$ cat config.mk
export PLATFORM = ihp-sg13g2
export DESIGN_NAME = req_arbiter4
export DESIGN_NICKNAME = d
export VERILOG_FILES = /design/src/rtl/arb_defs.sv /design/src/rtl/rot_pri_enc4.sv /design/src/rtl/req_arbiter4.sv
export SDC_FILE = /design/constraint.sdc
export NUM_CORES = 1
export LEC_CHECK = 0
export BUFFER_PORTS_ARGS = -buffer_cell sg13g2_buf_2
export CELL_PAD_IN_SITES_DETAIL_PLACEMENT = 0
export CELL_PAD_IN_SITES_GLOBAL_PLACEMENT = 1
export CORE_MARGIN = 24
export CORE_UTILIZATION = 45
export CTS_BUF_LIST = sg13g2_buf_4
export CTS_CLUSTER_DIAMETER = 80
export DETAILED_ROUTE_END_ITERATION = 7
export MAX_ROUTING_LAYER = Metal4
export PLACE_DENSITY_LB_ADDON = 0.08
export SLEW_MARGIN = 0
export SYNTH_ARGS = -nofsm -noshare
export SYNTH_HDL_FRONTEND = slang
export SYNTH_SLANG_ARGS = --single-unit
export TNS_END_PERCENT = 1
$ cat constraint.sdc
create_clock -name clk -period 1.5 [get_ports clk]
set_input_delay 0.15 -clock clk [delete_from_list [all_inputs] [get_ports clk]]
set_output_delay 0.15 -clock clk [all_outputs]
set_load 0.01 [all_outputs]
$ cat src/rtl/arb_defs.sv
// rtl/arb_defs.sv - shared state encodings and codes for the request arbiter
package arb_defs;

  typedef enum logic [1:0] {
    ST_IDLE  = 2'd0,
    ST_GRANT = 2'd1,
    ST_GAP   = 2'd2
  } arb_state_e;

  localparam logic [2:0] NO_GNT = 3'b111;

endpackage

$ cat src/rtl/rot_pri_enc4.sv
// rtl/rot_pri_enc4.sv - 4-input priority search descending from a start index with wrap
module rot_pri_enc4 (
  input  logic [3:0] req,
  input  logic [1:0] start,
  output logic [1:0] win,
  output logic       any
);

  logic [1:0] idx;

  always_comb begin
    win = 2'd0;
    any = 1'b0;
    idx = 2'd0;
    // Two-bit subtraction wraps naturally, giving the circular descending order.
    for (int k = 0; k < 4; k++) begin
      idx = start - 2'(k);
      if (!any && req[idx]) begin
        win = idx;
        any = 1'b1;
      end
    end
  end

endmodule

$ cat src/rtl/req_arbiter4.sv
// rtl/req_arbiter4.sv - 4-way registered grant arbiter with fixed/round-robin priority and hold timer
module req_arbiter4
  import arb_defs::*;
#(
  parameter int MAX_HOLD = 8,
  parameter int CNT_W    = 4
) (
  input  logic       clk,
  input  logic       rst_n,
  input  logic [3:0] req,
  input  logic       rr_en,
  output logic [3:0] gnt,
  output logic [2:0] gnt_code,
  output logic       busy,
  output logic       expired
);

  localparam logic [CNT_W-1:0] HOLD_LAST = (MAX_HOLD == 0) ? '0 : CNT_W'(MAX_HOLD - 1);

  arb_state_e       state, state_nxt;
  logic [CNT_W-1:0] cnt, cnt_nxt;
  logic [1:0]       last, last_nxt;
  logic [3:0]       gnt_nxt;
  logic [2:0]       code_nxt;
  logic             exp_nxt;
  logic [1:0]       start;
  logic [1:0]       win;
  logic             any;
  logic             timeout;

  assign start   = rr_en ? (last - 2'd1) : 2'd3;
  assign timeout = (MAX_HOLD != 0) && (cnt == HOLD_LAST);
  assign busy    = (state != ST_IDLE);

  rot_pri_enc4 u_enc (
    .req   (req),
    .start (start),
    .win   (win),
    .any   (any)
  );

  always_comb begin
    state_nxt = state;
    cnt_nxt   = cnt;
    last_nxt  = last;
    gnt_nxt   = gnt;
    code_nxt  = gnt_code;
    exp_nxt   = 1'b0;
    case (state)
      ST_IDLE: begin
        if (any) begin
          gnt_nxt   = 4'b0001 << win;
          code_nxt  = {1'b0, win};
          last_nxt  = win;
          cnt_nxt   = '0;
          state_nxt = ST_GRANT;
        end
      end
      ST_GRANT: begin
        cnt_nxt = cnt + 1'b1;
        // Release wins over a coincident timeout, so expired only flags a true preemption.
        if (!req[last] || timeout) begin
          exp_nxt   = req[last];
          gnt_nxt   = '0;
          code_nxt  = NO_GNT;
          cnt_nxt   = '0;
          state_nxt = ST_GAP;
        end
      end
      ST_GAP: begin
        state_nxt = ST_IDLE;
      end
      default: begin
        gnt_nxt   = '0;
        code_nxt  = NO_GNT;
        state_nxt = ST_IDLE;
      end
    endcase
  end

  always_ff @(posedge clk or negedge rst_n) begin
    if (!rst_n) begin
      state    <= ST_IDLE;
      cnt      <= '0;
      last     <= 2'd0;
      gnt      <= '0;
      gnt_code <= NO_GNT;
      expired  <= 1'b0;
    end else begin
      state    <= state_nxt;
      cnt      <= cnt_nxt;
      last     <= last_nxt;
      gnt      <= gnt_nxt;
      gnt_code <= code_nxt;
      expired  <= exp_nxt;
    end
  end

endmodule

* After elaboration in Yosys (flattened, before gate mapping) *
Cells that the tools add are included.

storage, ports and cells
  latch bits = 0
  ROM bits = 0
  bits in writable memories = 0
  input bits = 7
  word-level logic and storage cells = 71
  register bits = 16
  memories kept = 0

operators by class
  shift-type cells = 1
  eq/ne operators = 5
  mux-type cells = 33
  div/mod/pow operators = 0
  add/subtract/negate cells = 5
  multipliers = 0
  reduce and logical (&&, ||, !) cells = 15
  $lt $le $gt $ge = 5
  bitwise gates (word level) = 1

operators by type and width
  cell                                                  count
  two-way mux 4 bit                                     4
  < comparator 2 x 3 -> 1 bit (second input constant)   5
  two-way mux 2 bit                                     7
  one-hot mux 4 bit (3 select lines)                    1
  two-way mux 1 bit                                     11
  binary-select mux 1 bit (select 2 bit)                5
  one-hot mux 3 bit (3 select lines)                    1
  one-hot mux 4 bit (2 select lines)                    1
  two-way mux 3 bit                                     2
  AND reduction 2 bit                                   3
  adder 4 x 1 -> 4 bit (second input constant)          1
  equality test 4 x 3 -> 1 bit (second input constant)  1
  zero test 1 bit                                       4
  inequality test 2 bit (second input constant)         2
  one-hot mux 2 bit (2 select lines)                    1
  nonzero test 2 bit                                    2
  left shift 1 x 2 -> 4 bit (first input constant)      1
  subtractor 2 x 1 -> 2 bit (second input constant)     2
  subtractor 2 bit (second input constant)              2
  logical AND 1 bit                                     3
  AND reduction 3 bit                                   1
  equality test 2 x 1 -> 1 bit (second input constant)  1
  equality test 2 bit (second input constant)           1
  zero test 2 bit                                       1
  other kinds (2)                                       2

* Longest topological paths before layout *
Gate-level depths: netlist of run 1.

  word-level depth = 17
  gate-level depth with buffers = 7

* By module *
Synthesis of run 1 repeated with hierarchy kept, for this count alone.

unflattened totals
  cells, all modules = 87
  area, all modules = 1476.8 sq um

modules (own cells, without submodules)
  module        cells an instance  instances  sequential area each (sq um)  area each (sq um)
  req_arbiter4  74                 1          783.8                         1344.5
  rot_pri_enc4  13                 1          0.0                           132.4

* Least setup slack after synthesis of run 1 *
OpenSTA, ideal clock, no wires.

  kind = reg-to-reg
  start = register last[0]
  end = register gnt[1]
  cell stages (with the launch flop) = 8
  arrival = 0.968 ns
  setup slack = 0.413 ns
  required time = 1.381 ns
  period minus slack after synthesis = 1.087 ns
  path buffers = 1
  cell sequence = dfrbpq_1 buf_16 mux4_1 o21ai_1 o21ai_1 and2_2 and2_1 a21o_1

between the ends
  word-level cells in the longest chain between the ends = 17

ends and longest elaborated chain
  what                                                                                RTL line            text
  start: declaration                                                                  req_arbiter4.sv:22  logic [1:0] last, last_nxt;
  start signal: assignment                                                            req_arbiter4.sv:92  last <= last_nxt;
  parallel branches: the longest is 17 deep, another holds subtractor 2 x 1 -> 2 bit  -
  end signal: assignment                                                              req_arbiter4.sv:93  gnt <= gnt_nxt;
  end: declaration                                                                    req_arbiter4.sv:12  output logic [3:0] gnt,

Parallel ways; which one is timed is not known. The select of a mux whose other input is x is not followed.
A chain may end at the register's enable or synchronous reset.

* Worst setup path in the final report of run 1 *
Ends and elaborated chain as after synthesis.

==> impl_summary.log, run 1 <==
[metrics] count of clock tree sinks: 16
[metrics] Die Span X: 110.7 microns
[metrics] portion of total power attributed to sequential cells: 0.521
[metrics] global-route wire length before repair: 4917 microns
[metrics] number of buffers added for setup after CTS: 0
[metrics] total clock buffers created by CTS: 5
[metrics] H-tree depth: 2
[metrics] post-detailed-routing wire length: 3040 microns
[metrics] Avg Cell Area, Syn: 16.71 sq um
[metrics] Peak Freq: 0.7661 GHz
[metrics] worst-margin pin slew: 0.2684 ns
[metrics] number of buffers on the longest clock path: 2
[metrics] insertion delay of the later-clocked pin in the worst-skew pair: 0.18 ns
[metrics] post-synthesis sequential area ratio: 0.4426
[metrics] synthesized instance count: 106
[metrics] headroom to the max-slew limit: 0.8929
[metrics] Die Area: 0.01226 sq mm
[metrics] result of the run: finished clean
[metrics] number of max-fanout violations in the final report: 0
[metrics] arrival time worst endpoint: 1.37 ns
[metrics] number of buffers added to fix hold violations after cts: 0
[metrics] post-synth cell types: 28
[metrics] synthesis-to-finish area growth: 9.426%
[metrics] Seq cells post-synth: 16
[metrics] internal power: 1.200 mW
[metrics] fill cell count: 212
[metrics] critical path launch point type: register
[metrics] wire length per cell: 23.38 microns
[metrics] Die H: 110.7 microns
[metrics] boundary pin count: 16
[metrics] routed via count: 800
[metrics] power per unit of standard cell area: 864.0 mW/mm^2
[metrics] count of yosys warnings during synthesis: 1
[metrics] post-route insts no fill: 130
[metrics] max-cap violation count: 0
[metrics] cell area after placement: 0.001865 sq mm
[metrics] number of design rule violations left after detail routing: 0
[metrics] clock power share: 0.131
[metrics] Critical Path, Cell by Cell: buf_1, and3_1, o21ai_1, a221oi_1, and2_1, a21o_1
[metrics] Post-layout nets: 139
[metrics] delay of the slowest cell on the worst path: 0.27 ns
[metrics] post-synthesis net count: 113
[metrics] P_sw: 0.4737 mW
[metrics] Period Utilization, post-route: 0.8703
[metrics] final hold viol count: 0
[metrics] fraction of power spent switching nets: 0.2829
[metrics] slowest stage cell on the critical path: sg13g2_dfrbpq_1
[metrics] final-report setup violation count: 0
[metrics] fraction of power consumed by combinational cells: 0.348
[metrics] proportion of layout cells with a drive suffix above 1: 0.2231
[metrics] Hold WS: 0.1658 ns
[metrics] cell at the root of the clock tree: sg13g2_buf_4
[metrics] RSZ-0062 raised after global routing: no
[metrics] final design instance area without fill: 0.001938 sq mm
[metrics] post-CTS clock slew at the launch and capture registers of the worst setup and hold paths: 0.04 ns
[metrics] top fanout value on the critical path: 7
[metrics] leak pwr: 107.6 nW
[metrics] well-tap cell count: 0
[metrics] post-DP HPWL: 2350 microns
[metrics] Netlist Area Pre-Place: 0.001771 sq mm
[metrics] gp weighted congestion: 0.5875
[metrics] quantity of I/O buffers inserted on ports: 15
[metrics] Initial Util: 0.5005
[metrics] maximum ir drop on the vdd rail: 12450 uV
[metrics] number of design-rule violations left by the first detailed-router iteration: 20
[metrics] clock tree from TritonCTS: built
[metrics] type of destination of the critical path: register
[metrics] antenna-violating nets left: 0
[metrics] summed negative setup slack over all endpoints: 0 ns
[metrics] quantity of gates resized following cts: 0
[metrics] Worst Skew: 0.004103 ns
[metrics] post-layout min period: 1.305 ns
[metrics] number of max-slew violations in the final report: 0
[metrics] placeable core region: 0.003538 sq mm
[metrics] worst hold path type: primary input to asynchronous set/reset pin
[metrics] Vias per Instance: 6.154
[metrics] antenna violations before repair: 0
[metrics] reg-to-reg slack, setup: 0.19 ns
[metrics] antenna diode count: 0
[metrics] critical path required time: 1.56 ns
[metrics] largest net degree at the start of global routing: 9
[metrics] global-route congestion overflow total: 0
[metrics] overall routing resource usage: 0.05187
[metrics] DRT Pass-1 Iters: 6
[metrics] depth of the worst register-to-register path: 6
[metrics] total number of placement rows: 15
[metrics] number of cells in the design after placement: 125
[metrics] critical path class: register to register
[metrics] vias in the first global route: 795
-- cell usage after synthesis --
library cell	instances	share of area
sg13g2_a21oi_1	4	0.020
sg13g2_or2_2	2	0.012
sg13g2_nor4_1	1	0.0061
sg13g2_and3_1	1	0.0072
sg13g2_mux4_1	1	0.022
sg13g2_inv_1	8	0.025
sg13g2_nand3b_1	2	0.014
sg13g2_nor2_1	5	0.020
sg13g2_nor2b_1	1	0.0051
sg13g2_and2_1	5	0.026
sg13g2_a221oi_1	1	0.0082
sg13g2_dfrbpq_1	16	0.44
sg13g2_nand2_1	7	0.029
sg13g2_nor3_1	3	0.015
sg13g2_or3_2	1	0.0082
sg13g2_and2_2	1	0.0061
sg13g2_mux2_1	3	0.031
sg13g2_nand2b_1	6	0.031
sg13g2_mux2_2	2	0.023
sg13g2_a22oi_1	2	0.012
sg13g2_o21ai_1	14	0.072
sg13g2_or2_1	4	0.020
sg13g2_a21o_1	8	0.057
sg13g2_buf_8	2	0.027
sg13g2_buf_16	1	0.026
sg13g2_nand2_2	2	0.012
sg13g2_nor4_2	1	0.012
sg13g2_nand3_1	2	0.010
-- flip-flops by register name, summed over array words and instances, names as in the netlist --
| signal | count |
|---|---|
| gnt | 4 |
| gnt_code | 3 |
| state | 2 |
| last | 2 |
| cnt | 4 |
| expired | 1 |
-- metrics by stage --
stage | util | worst slack, ns | power (mW)
global placement | 0.5272 | 0.2134 | 1.461
CTS | 0.5477 | 0.1928 | 1.693
global route | 0.5477 | 0.04866 | 1.794
finish | 0.5477 | 0.1946 | 1.674
floorplan | - | 0.4133 | 1.328
detailed placement | 0.5272 | 0.2121 | 1.468
-- worst max-delay path: cells and delay by family (launching register included) --
kind            cells  cell delay (ns)
flops               1             0.27
simple gates        2             0.33
buf+inv             1             0.17
compound gates      3             0.42
-- final cells by class --
type	instances	area, sq um	share of cell area
clock buffer	5	72.58	0.03745
sequential	16	783.8	0.4045
inverter	8	43.55	0.02247
timing repair buffer	22	186.9	0.09644
multi-input combinational	79	851.0	0.4391
-- per-layer routing --
metal   wire (microns)  part of all wire  GRT usage  vias to the layer above
Metal4              58             0.019          0                        0
Metal2            1588              0.52    0.09485                      355
Metal1               -                 -          -                      433
Metal3            1393              0.46    0.05865                       12
Metal5               0                 0          -                        -
-- power groups by stage --
| stage | registers [mW] | clock network [mW] | logic, mW |
|---|---|---|---|
| after floorplan | 0.867 | 0 | 0.461 |
| after global placement | 0.874 | 0 | 0.588 |
| after detailed placement | 0.881 | 0 | 0.587 |
| after CTS | 0.874 | 0.226 | 0.593 |
| after global routing | 0.887 | 0.249 | 0.658 |
| final | 0.872 | 0.219 | 0.583 |
-- layout by cell type, fill, tap and decap left out, drive strengths merged --
master / instances
or2: 6
nand3: 2
nand2: 9
nand3b: 2
nor2b: 1
mux2: 5
buf: 27
a21o: 8
or3: 1
a22oi: 2
nand2b: 6
inv: 8
dfrbpq: 16
and3: 1
and2: 6
o21ai: 14
nor4: 2
mux4: 1
a21oi: 4
nor3: 3
nor2: 5
a221oi: 1
-- cell families (layout without fill, tap and decap cells) --
kind of cell | Yosys count | count (layout) | share of synthesized area
DFF | 16 | 16 | 0.4426
buffers and inverters | 11 | 35 | 0.07685
muxes | 6 | 6 | 0.07480
AOI/OAI and AO/OA | 29 | 29 | 0.1700
and+or+nand+nor | 44 | 44 | 0.2357
-- worst paths after layout --
check	end	start
worst max-delay path	gnt[1]$_DFFE_PN0P_	last[0]$_DFFE_PN0P_
worst min-delay path	cnt[3]$_DFFE_PN0P_	rst_n
worst max register to register	gnt[1]$_DFFE_PN0P_	last[0]$_DFFE_PN0P_
worst min register to register	gnt_code[0]$_DFFE_PN1P_	gnt_code[0]$_DFFE_PN1P_
max in group asynchronous	expired$_DFF_PN0_	rst_n
min in group clk	gnt_code[0]$_DFFE_PN1P_	gnt_code[0]$_DFFE_PN1P_
(Power assumes the default switching activity.)
==> inputs of run 2 (changes only) <==
Settings changed: CORE_UTILIZATION 45 to 46.
==> run 2 against run 1 <==
  * Non-clock buffer count grew 1
  * Core utilization grew 0.63 points
  * Wire length shrank 2.4%
  * Design area grew 0.37%
  * Setup slack lost 0.00053 ns
  * Clock skew is essentially flat
  * Critical endpoint unchanged
  * Largest cell class unchanged
==> impl_summary.log, run 2 (same netlist as run 1, synthesis figures left out) <==
[metrics] post-CTS clock slew at the launch and capture registers of the worst setup and hold paths: 0.04 ns (about the same)
[metrics] critical path required time: 1.56 ns (about the same)
[metrics] DR WL Metal4: 16 microns (-72%)
[metrics] critical path launch point type: register
[metrics] summed negative setup slack over all endpoints: 0 ns (unchanged)
[metrics] antenna-violating nets left: 0 (unchanged)
[metrics] total clock buffers created by CTS: 5 (unchanged)
[metrics] post-layout min period: 1.306 ns (+0.0005300 ns)
[metrics] proportion of layout cells with a drive suffix above 1: 0.2214 (-0.001703)
[metrics] critical path class: register to register
[metrics] final design instance area without fill: 0.001945 sq mm (+0.37%)
[metrics] well-tap cell count: 0 (unchanged)
[metrics] leak pwr: 107.3 nW (-0.27%)
[metrics] most frequent standard cell in the layout excluding fill and tap cells: sg13g2_dfrbpq_1
[metrics] Metal2 WL: 1651 microns (+4.0%)
[metrics] vias in the first global route: 799 (+0.50%)
[metrics] type of destination of the critical path: register
[metrics] insertion delay of the later-clocked pin in the worst-skew pair: 0.18 ns (about the same)
[metrics] RSZ-0062 raised after global routing: no
[metrics] number of max-fanout violations in the final report: 0 (unchanged)
[metrics] slowest stage cell on the critical path: sg13g2_dfrbpq_1
[metrics] arrival time worst endpoint: 1.37 ns (about the same)
[metrics] Die Area: 0.01211 sq mm (-1.2%)
[metrics] largest net degree at the start of global routing: 9 (unchanged)
[metrics] portion of total power attributed to sequential cells: 0.520 (about the same)
[metrics] result of the run: finished clean
[metrics] overall routing resource usage: 0.05073 (-0.001133)
[metrics] global-route congestion overflow total: 0 (unchanged)
[metrics] top layer in use: Metal4
[metrics] worst-margin pin slew: 0.2740 ns (+0.005511 ns)
[metrics] global-route wire length before repair: 4939 microns (+0.45%)
[metrics] synthesis-to-finish area growth: 9.836%
[metrics] final hold viol count: 0 (unchanged)
[metrics] headroom to the max-slew limit: 0.8907 (-0.002198)
[metrics] Post-Route Utilization: 0.5540 (+0.006313)
[metrics] fraction of power consumed by combinational cells: 0.348 (about the same)
[metrics] number of design-rule violations left by the first detailed-router iteration: 29 (+45%)
[metrics] Initial Util: 0.5044 (+0.003880)
[metrics] number of cells in the design after placement: 126 (+0.80%)
[metrics] post-route insts no fill: 131 (+0.77%)
[metrics] top fanout value on the critical path: 7 (unchanged)
[metrics] DRT Pass-1 Iters: 4 (-2)
[metrics] CP delay by family, top: compound AO/OA/AOI/OAI gates
[metrics] antenna diode count: 0 (unchanged)
[metrics] number of buffers on the longest clock path: 2 (unchanged)
[metrics] count of clock tree sinks: 16 (unchanged)
[metrics] Period Utilization, post-route: 0.8706 (about the same)
[metrics] quantity of gates resized following cts: 0 (unchanged)
[metrics] Critical Path, Cell by Cell: buf_1, or2_2, o21ai_1, a21o_1, and2_1, a22oi_1, a21o_1
[metrics] cell area after placement: 0.001872 sq mm (+0.39%)
[metrics] setup slack after layout: 0.1941 ns (-0.0005300 ns)
[metrics] placeable core region: 0.003511 sq mm (-0.77%)
[metrics] gp weighted congestion: 0.5881 (+0.10%)
[metrics] number of buffers added to fix hold violations after cts: 0 (unchanged)
[metrics] worst hold path type: primary input to asynchronous set/reset pin
[metrics] Post-layout nets: 140 (+0.72%)
[metrics] Metal3 Wirelength: 1300 microns (-6.7%)
[metrics] delay of the slowest cell on the worst path: 0.26 ns (about the same)
[metrics] P_sw: 0.4718 mW (-0.41%)
[metrics] Die H: 110.0 microns (-0.62%)
[metrics] clock power share: 0.131 (about the same)
[metrics] FF-to-FF Start: last[0]$_DFFE_PN0P_
[metrics] routed via count: 789 (-1.4%)
[metrics] H-tree depth: 2 (unchanged)
[metrics] post-detailed-routing wire length: 2968 microns (-2.4%)
[metrics] number of max-slew violations in the final report: 0 (unchanged)
[metrics] maximum ir drop on the vdd rail: 4562 uV (-63%)
[metrics] number of buffers added for setup after CTS: 0 (unchanged)
[metrics] reg-to-reg slack, setup: 0.19 ns (about the same)
[metrics] most frequent cells in the layout: 16 x sg13g2_dfrbpq_1, 15 x sg13g2_buf_2, 14 x sg13g2_o21ai_1
[metrics] cell at the root of the clock tree: sg13g2_buf_4
[metrics] quantity of I/O buffers inserted on ports: 15 (unchanged)
[metrics] Worst Skew: 0.004378 ns (+0.0002758 ns)
[metrics] depth of the worst register-to-register path: 7 (+1)
[metrics] power per unit of standard cell area: 859.9 mW/mm^2 (-0.47%)
[metrics] worst setup timing slack at the placement stage: 0.2210 ns (+0.008969 ns)
[metrics] fraction of power spent switching nets: 0.2821 (-0.0008879)
[metrics] reg-to-reg critical path endpoint: gnt[1]$_DFFE_PN0P_
[metrics] Vias per Instance: 6.023 (-2.1%)
[metrics] total number of placement rows: 15 (unchanged)
[metrics] post-DP HPWL: 2339 microns (-0.48%)
[metrics] clock tree from TritonCTS: built
[metrics] Peak Freq: 0.7657 GHz (about the same)
[metrics] critical path buffer and inverter count: 1 (unchanged)
[metrics] internal power: 1.201 mW (about the same)
[metrics] Die Span X: 110.0 microns (-0.62%)
[metrics] cell with the most instances on the worst path: sg13g2_a21o_1
[metrics] final-report setup violation count: 0 (unchanged)
[metrics] max-cap violation count: 0 (unchanged)
[metrics] registers with the most flip-flops: cnt (4), gnt (4), gnt_code (3)
[metrics] number of design rule violations left after detail routing: 0 (unchanged)
[metrics] antenna violations before repair: 0 (unchanged)
[metrics] boundary pin count: 16 (unchanged)
[metrics] wire length per cell: 22.66 microns (-3.1%)
## run 2: cell count changes in the layout (fill, tap and decap cells not counted), sizes merged
cell / delta
buf: +1
## run 2: worst max-delay path by stage
| stage | cells after the start | end | slack [ns] | startpoint |
|---|---|---|---|---|
| finish | 7 | gnt[1]$_DFFE_PN0P_ | 0.19 | last[0]$_DFFE_PN0P_ |
| global route | 7 | gnt[1]$_DFFE_PN0P_ | 0.09 | last[0]$_DFFE_PN0P_ |
| CTS | 7 | gnt[1]$_DFFE_PN0P_ | 0.21 | last[0]$_DFFE_PN0P_ |
| detailed placement | 7 | gnt[1]$_DFFE_PN0P_ | 0.22 | last[0]$_DFFE_PN0P_ |
| global placement | 6 | gnt[1]$_DFFE_PN0P_ | 0.24 | last[0]$_DFFE_PN0P_ |
| floorplan | 7 | gnt[1]$_DFFE_PN0P_ | 0.41 | last[0]$_DFFE_PN0P_ |
## run 2: metrics by stage
stage,hold WS [ns],power [mW]
floorplan,0.2470,1.328
global placement,0.2723,1.460
detailed placement,0.2686,1.468
CTS,0.1867,1.693
global route,0.1750,1.793
finish,0.1906,1.673
## run 2: area by class of cell
type / instances / area, sq um
Multi-Input combinational cell: 79 / 851.0
Fill cell: 199 / 1566
Inverter: 8 / 43.55
Clock buffer: 5 / 72.58
Timing Repair Buffer: 23 / 194.1
Sequential cell: 16 / 783.8
## run 2: power by group through the flow
stage          clock network, mW  registers (mW)  logic [mW]
2_1_floorplan                  0           0.867       0.461
3_3_place_gp                   0           0.873       0.587
3_5_place_dp                   0           0.879       0.589
4_1_cts                    0.227           0.872       0.594
5_1_grt                    0.248           0.885       0.661
6_report                   0.220           0.870       0.583
## run 2: routing by layer
metal   vias to the layer above  track usage
Metal4                        0            0
Metal5                        -            -
Metal3                        6      0.05618
Metal2                      353      0.09438
Metal1                      430            -
## run 2: worst register-to-register path, delay by kind of cell (launching register included)
kind	cells	stage delay [ns]
flip-flops	1	0.26
buffers and inverters	1	0.17
AND/OR/NAND/NOR	2	0.19
AO/OA/AOI/OAI	4	0.56
==> inputs of run 3 (changes only) <==
Settings changed: CORE_MARGIN 24 to 20.
Clock period 1.5 ns to 1.4 ns, I/O delays scaled along.
==> run 3 against run 2 <==
  * Clock power up 3%
  * Combinational power grew 11%
  * Worst hold slack improved by 0.0056 ns
  * Critical path type unchanged
  * Largest cell class unchanged
==> impl_summary.log, run 3 (same netlist as run 1, synthesis figures left out) <==
[metrics] number of buffers on the longest clock path: 2 (unchanged)
[metrics] synthesis-to-finish area growth: 11.17%
[metrics] internal power: 1.298 mW (+8.1%)
[metrics] global-route wire length before repair: 4780 microns (-3.2%)
[metrics] Worst Skew: 0.0009722 ns (-0.003406 ns)
[metrics] number of design-rule violations left by the first detailed-router iteration: 41 (+41%)
[metrics] critical path launch point type: register
[metrics] antenna violations before repair: 0 (unchanged)
[metrics] number of max-fanout violations in the final report: 0 (unchanged)
[metrics] proportion of layout cells with a drive suffix above 1: 0.2239 (+0.002507)
[metrics] total clock buffers created by CTS: 5 (unchanged)
[metrics] Post-Route Utilization: 0.5651 (+0.01110)
[metrics] headroom to the max-slew limit: 0.8999 (+0.009124)
[metrics] worst hold path type: primary input to asynchronous set/reset pin
[metrics] cell at the root of the clock tree: sg13g2_buf_4
[metrics] leak pwr: 103.7 nW (-3.3%)
[metrics] cell area after placement: 0.001872 sq mm (unchanged)
[metrics] DRT Pass-1 Iters: 3 (-1)
[metrics] largest net degree at the start of global routing: 9 (unchanged)
[metrics] well-tap cell count: 0 (unchanged)
[metrics] max-cap violation count: 0 (unchanged)
[metrics] Die Area: 0.01041 sq mm (-14%)
[metrics] Die H: 102.0 microns (-7.3%)
[metrics] worst-margin pin slew: 0.2511 ns (-0.02288 ns)
[metrics] DR WL Metal4: 23 microns (+44%)
[metrics] Vias per Instance: 6.097 (+1.2%)
[metrics] Period Utilization, post-route: 0.9249 (+0.05428)
[metrics] top layer in use: Metal4
[metrics] overall routing resource usage: 0.05669 (+0.005958)
[metrics] wire length per cell: 21.49 microns (-5.2%)
[metrics] worst setup path start: last[0]$_DFFE_PN0P_
[metrics] fraction of power spent switching nets: 0.2826 (+0.0005068)
[metrics] final-report setup violation count: 0 (unchanged)
[metrics] insertion delay of the later-clocked pin in the worst-skew pair: 0.18 ns (about the same)
[metrics] FF-to-FF Start: last[0]$_DFFE_PN0P_
[metrics] gp weighted congestion: 0.5896 (+0.26%)
[metrics] antenna-violating nets left: 0 (unchanged)
[metrics] total power of the final layout: 1.810 mW (+8.2%)
[metrics] Metal2 WL: 1560 microns (-5.5%)
[metrics] placeable core region: 0.003484 sq mm (-0.78%)
[metrics] number of buffers added to fix hold violations after cts: 0 (unchanged)
[metrics] total number of placement rows: 15 (unchanged)
[metrics] global-route congestion overflow total: 0 (unchanged)
[metrics] Metal3 Wirelength: 1295 microns (-0.38%)
[metrics] portion of total power attributed to sequential cells: 0.518 (-0.002)
[metrics] antenna diode count: 0 (unchanged)
[metrics] number of design rule violations left after detail routing: 0 (unchanged)
[metrics] number of max-slew violations in the final report: 0 (unchanged)
[metrics] Post-layout nets: 143 (+2.1%)
[metrics] post-layout min period: 1.295 ns (-0.01107 ns)
[metrics] routed via count: 817 (+3.5%)
[metrics] post-detailed-routing wire length: 2879 microns (-3.0%)
[metrics] clock power share: 0.125 (-0.006)
[metrics] post-CTS clock slew at the launch and capture registers of the worst setup and hold paths: 0.04 ns (about the same)
[metrics] maximum ir drop on the vdd rail: 8362 uV (+83%)
[metrics] boundary pin count: 16 (unchanged)
[metrics] count of clock tree sinks: 16 (unchanged)
[metrics] fraction of power consumed by combinational cells: 0.357 (+0.009)
[metrics] vias in the first global route: 843 (+5.5%)
[metrics] arrival time worst endpoint: 1.36 ns (about the same)
[metrics] Die Span X: 102.0 microns (-7.3%)
[metrics] P_sw: 0.5113 mW (+8.4%)
[metrics] fill cell count: 203 (+2.0%)
[metrics] critical path class: register to register
[metrics] most frequent cells in the layout: 16 x sg13g2_dfrbpq_1, 16 x sg13g2_buf_2, 14 x sg13g2_o21ai_1
[metrics] H-tree depth: 2 (unchanged)
[metrics] post-DP HPWL: 2272 microns (-2.9%)
[metrics] Initial Util: 0.5083 (+0.003941)
[metrics] quantity of I/O buffers inserted on ports: 15 (unchanged)
[metrics] final design instance area without fill: 0.001969 sq mm (+1.2%)
[metrics] Peak Freq: 0.7723 GHz (+0.86%)
[metrics] clock tree from TritonCTS: built
[metrics] power per unit of standard cell area: 919.2 mW/mm^2 (+6.9%)
[metrics] top fanout value on the critical path: 7 (unchanged)
[metrics] critical path required time: 1.46 ns (-0.10 ns)
[metrics] final hold viol count: 0 (unchanged)
[metrics] type of destination of the critical path: register
[metrics] registers with the most flip-flops: cnt (4), gnt (4), gnt_code (3)
[metrics] result of the run: finished clean
[run 3: cell count changes in the layout (fill, tap and decap cells not counted)]
cell          previous run  this run
sg13g2_buf_2            15        16
sg13g2_buf_1             8        10
[run 3: path summary, 6_finish.rpt]
kind	endpoint	slack, ns	cells past startpoint
max reg2reg	gnt[1]$_DFFE_PN0P_	0.11	6
min in group clk	expired$_DFF_PN0_	0.28	1
min	state[1]$_DFFE_PN0P_	0.20	1
max	gnt[1]$_DFFE_PN0P_	0.11	6
max in group asynchronous	gnt[3]$_DFFE_PN0P_	0.94	2
min reg2reg	expired$_DFF_PN0_	0.28	1
[run 3: per-stage QoR]
stage	setup WS (ns)	setup TNS [ns]	hold WS [ns]	std cells
2_1_floorplan	0.3133	0	0.2370	106
3_3_place_gp	0.1419	0	0.2709	126
3_5_place_dp	0.09532	0	0.2642	126
4_1_cts	0.07243	0	0.1943	131
5_1_grt	-0.004564	-0.004564	0.1998	134
6_report	0.1051	0	0.1963	134
[run 3: layout make-up]
| class | instances | area [sq um] | area share |
|---|---|---|---|
| clock buffer | 5 | 72.58 | 0.03687 |
| timing repair buffer | 26 | 217.7 | 0.1106 |
| multi-input combinational | 79 | 851.0 | 0.4323 |
| inverter | 8 | 43.55 | 0.02212 |
| sequential | 16 | 783.8 | 0.3982 |
[run 3: critical path, stage by stage, from the launching register on]
cell and delay, ns:
sg13g2_dfrbpq_1 0.27, sg13g2_buf_1 0.17, sg13g2_and3_1 0.15, sg13g2_o21ai_1 0.06
sg13g2_a221oi_1 0.25, sg13g2_and2_1 0.17, sg13g2_a21o_1 0.11
[run 3: power groups by stage]
| stage | sequential, mW | clock, mW | combinational, mW |
|---|---|---|---|
| floorplan | 0.929 | 0 | 0.494 |
| global placement | 0.933 | 0 | 0.629 |
| detailed placement | 0.943 | 0 | 0.635 |
| CTS | 0.937 | 0.234 | 0.638 |
| global route | 0.950 | 0.250 | 0.726 |
| finish | 0.937 | 0.227 | 0.646 |
[run 3: layer usage]
layer / GRT usage / vias up
Metal1: - / 436
Metal2: 0.1010 / 375
Metal3: 0.06584 / 6
Metal4: 0 / 0
Metal5: - / -
[run 3: timing repair]
action                                  CTS  global route
endpoints found under the setup margin    0             3
setup buffers                             0             3
gates resized for setup                   0             0
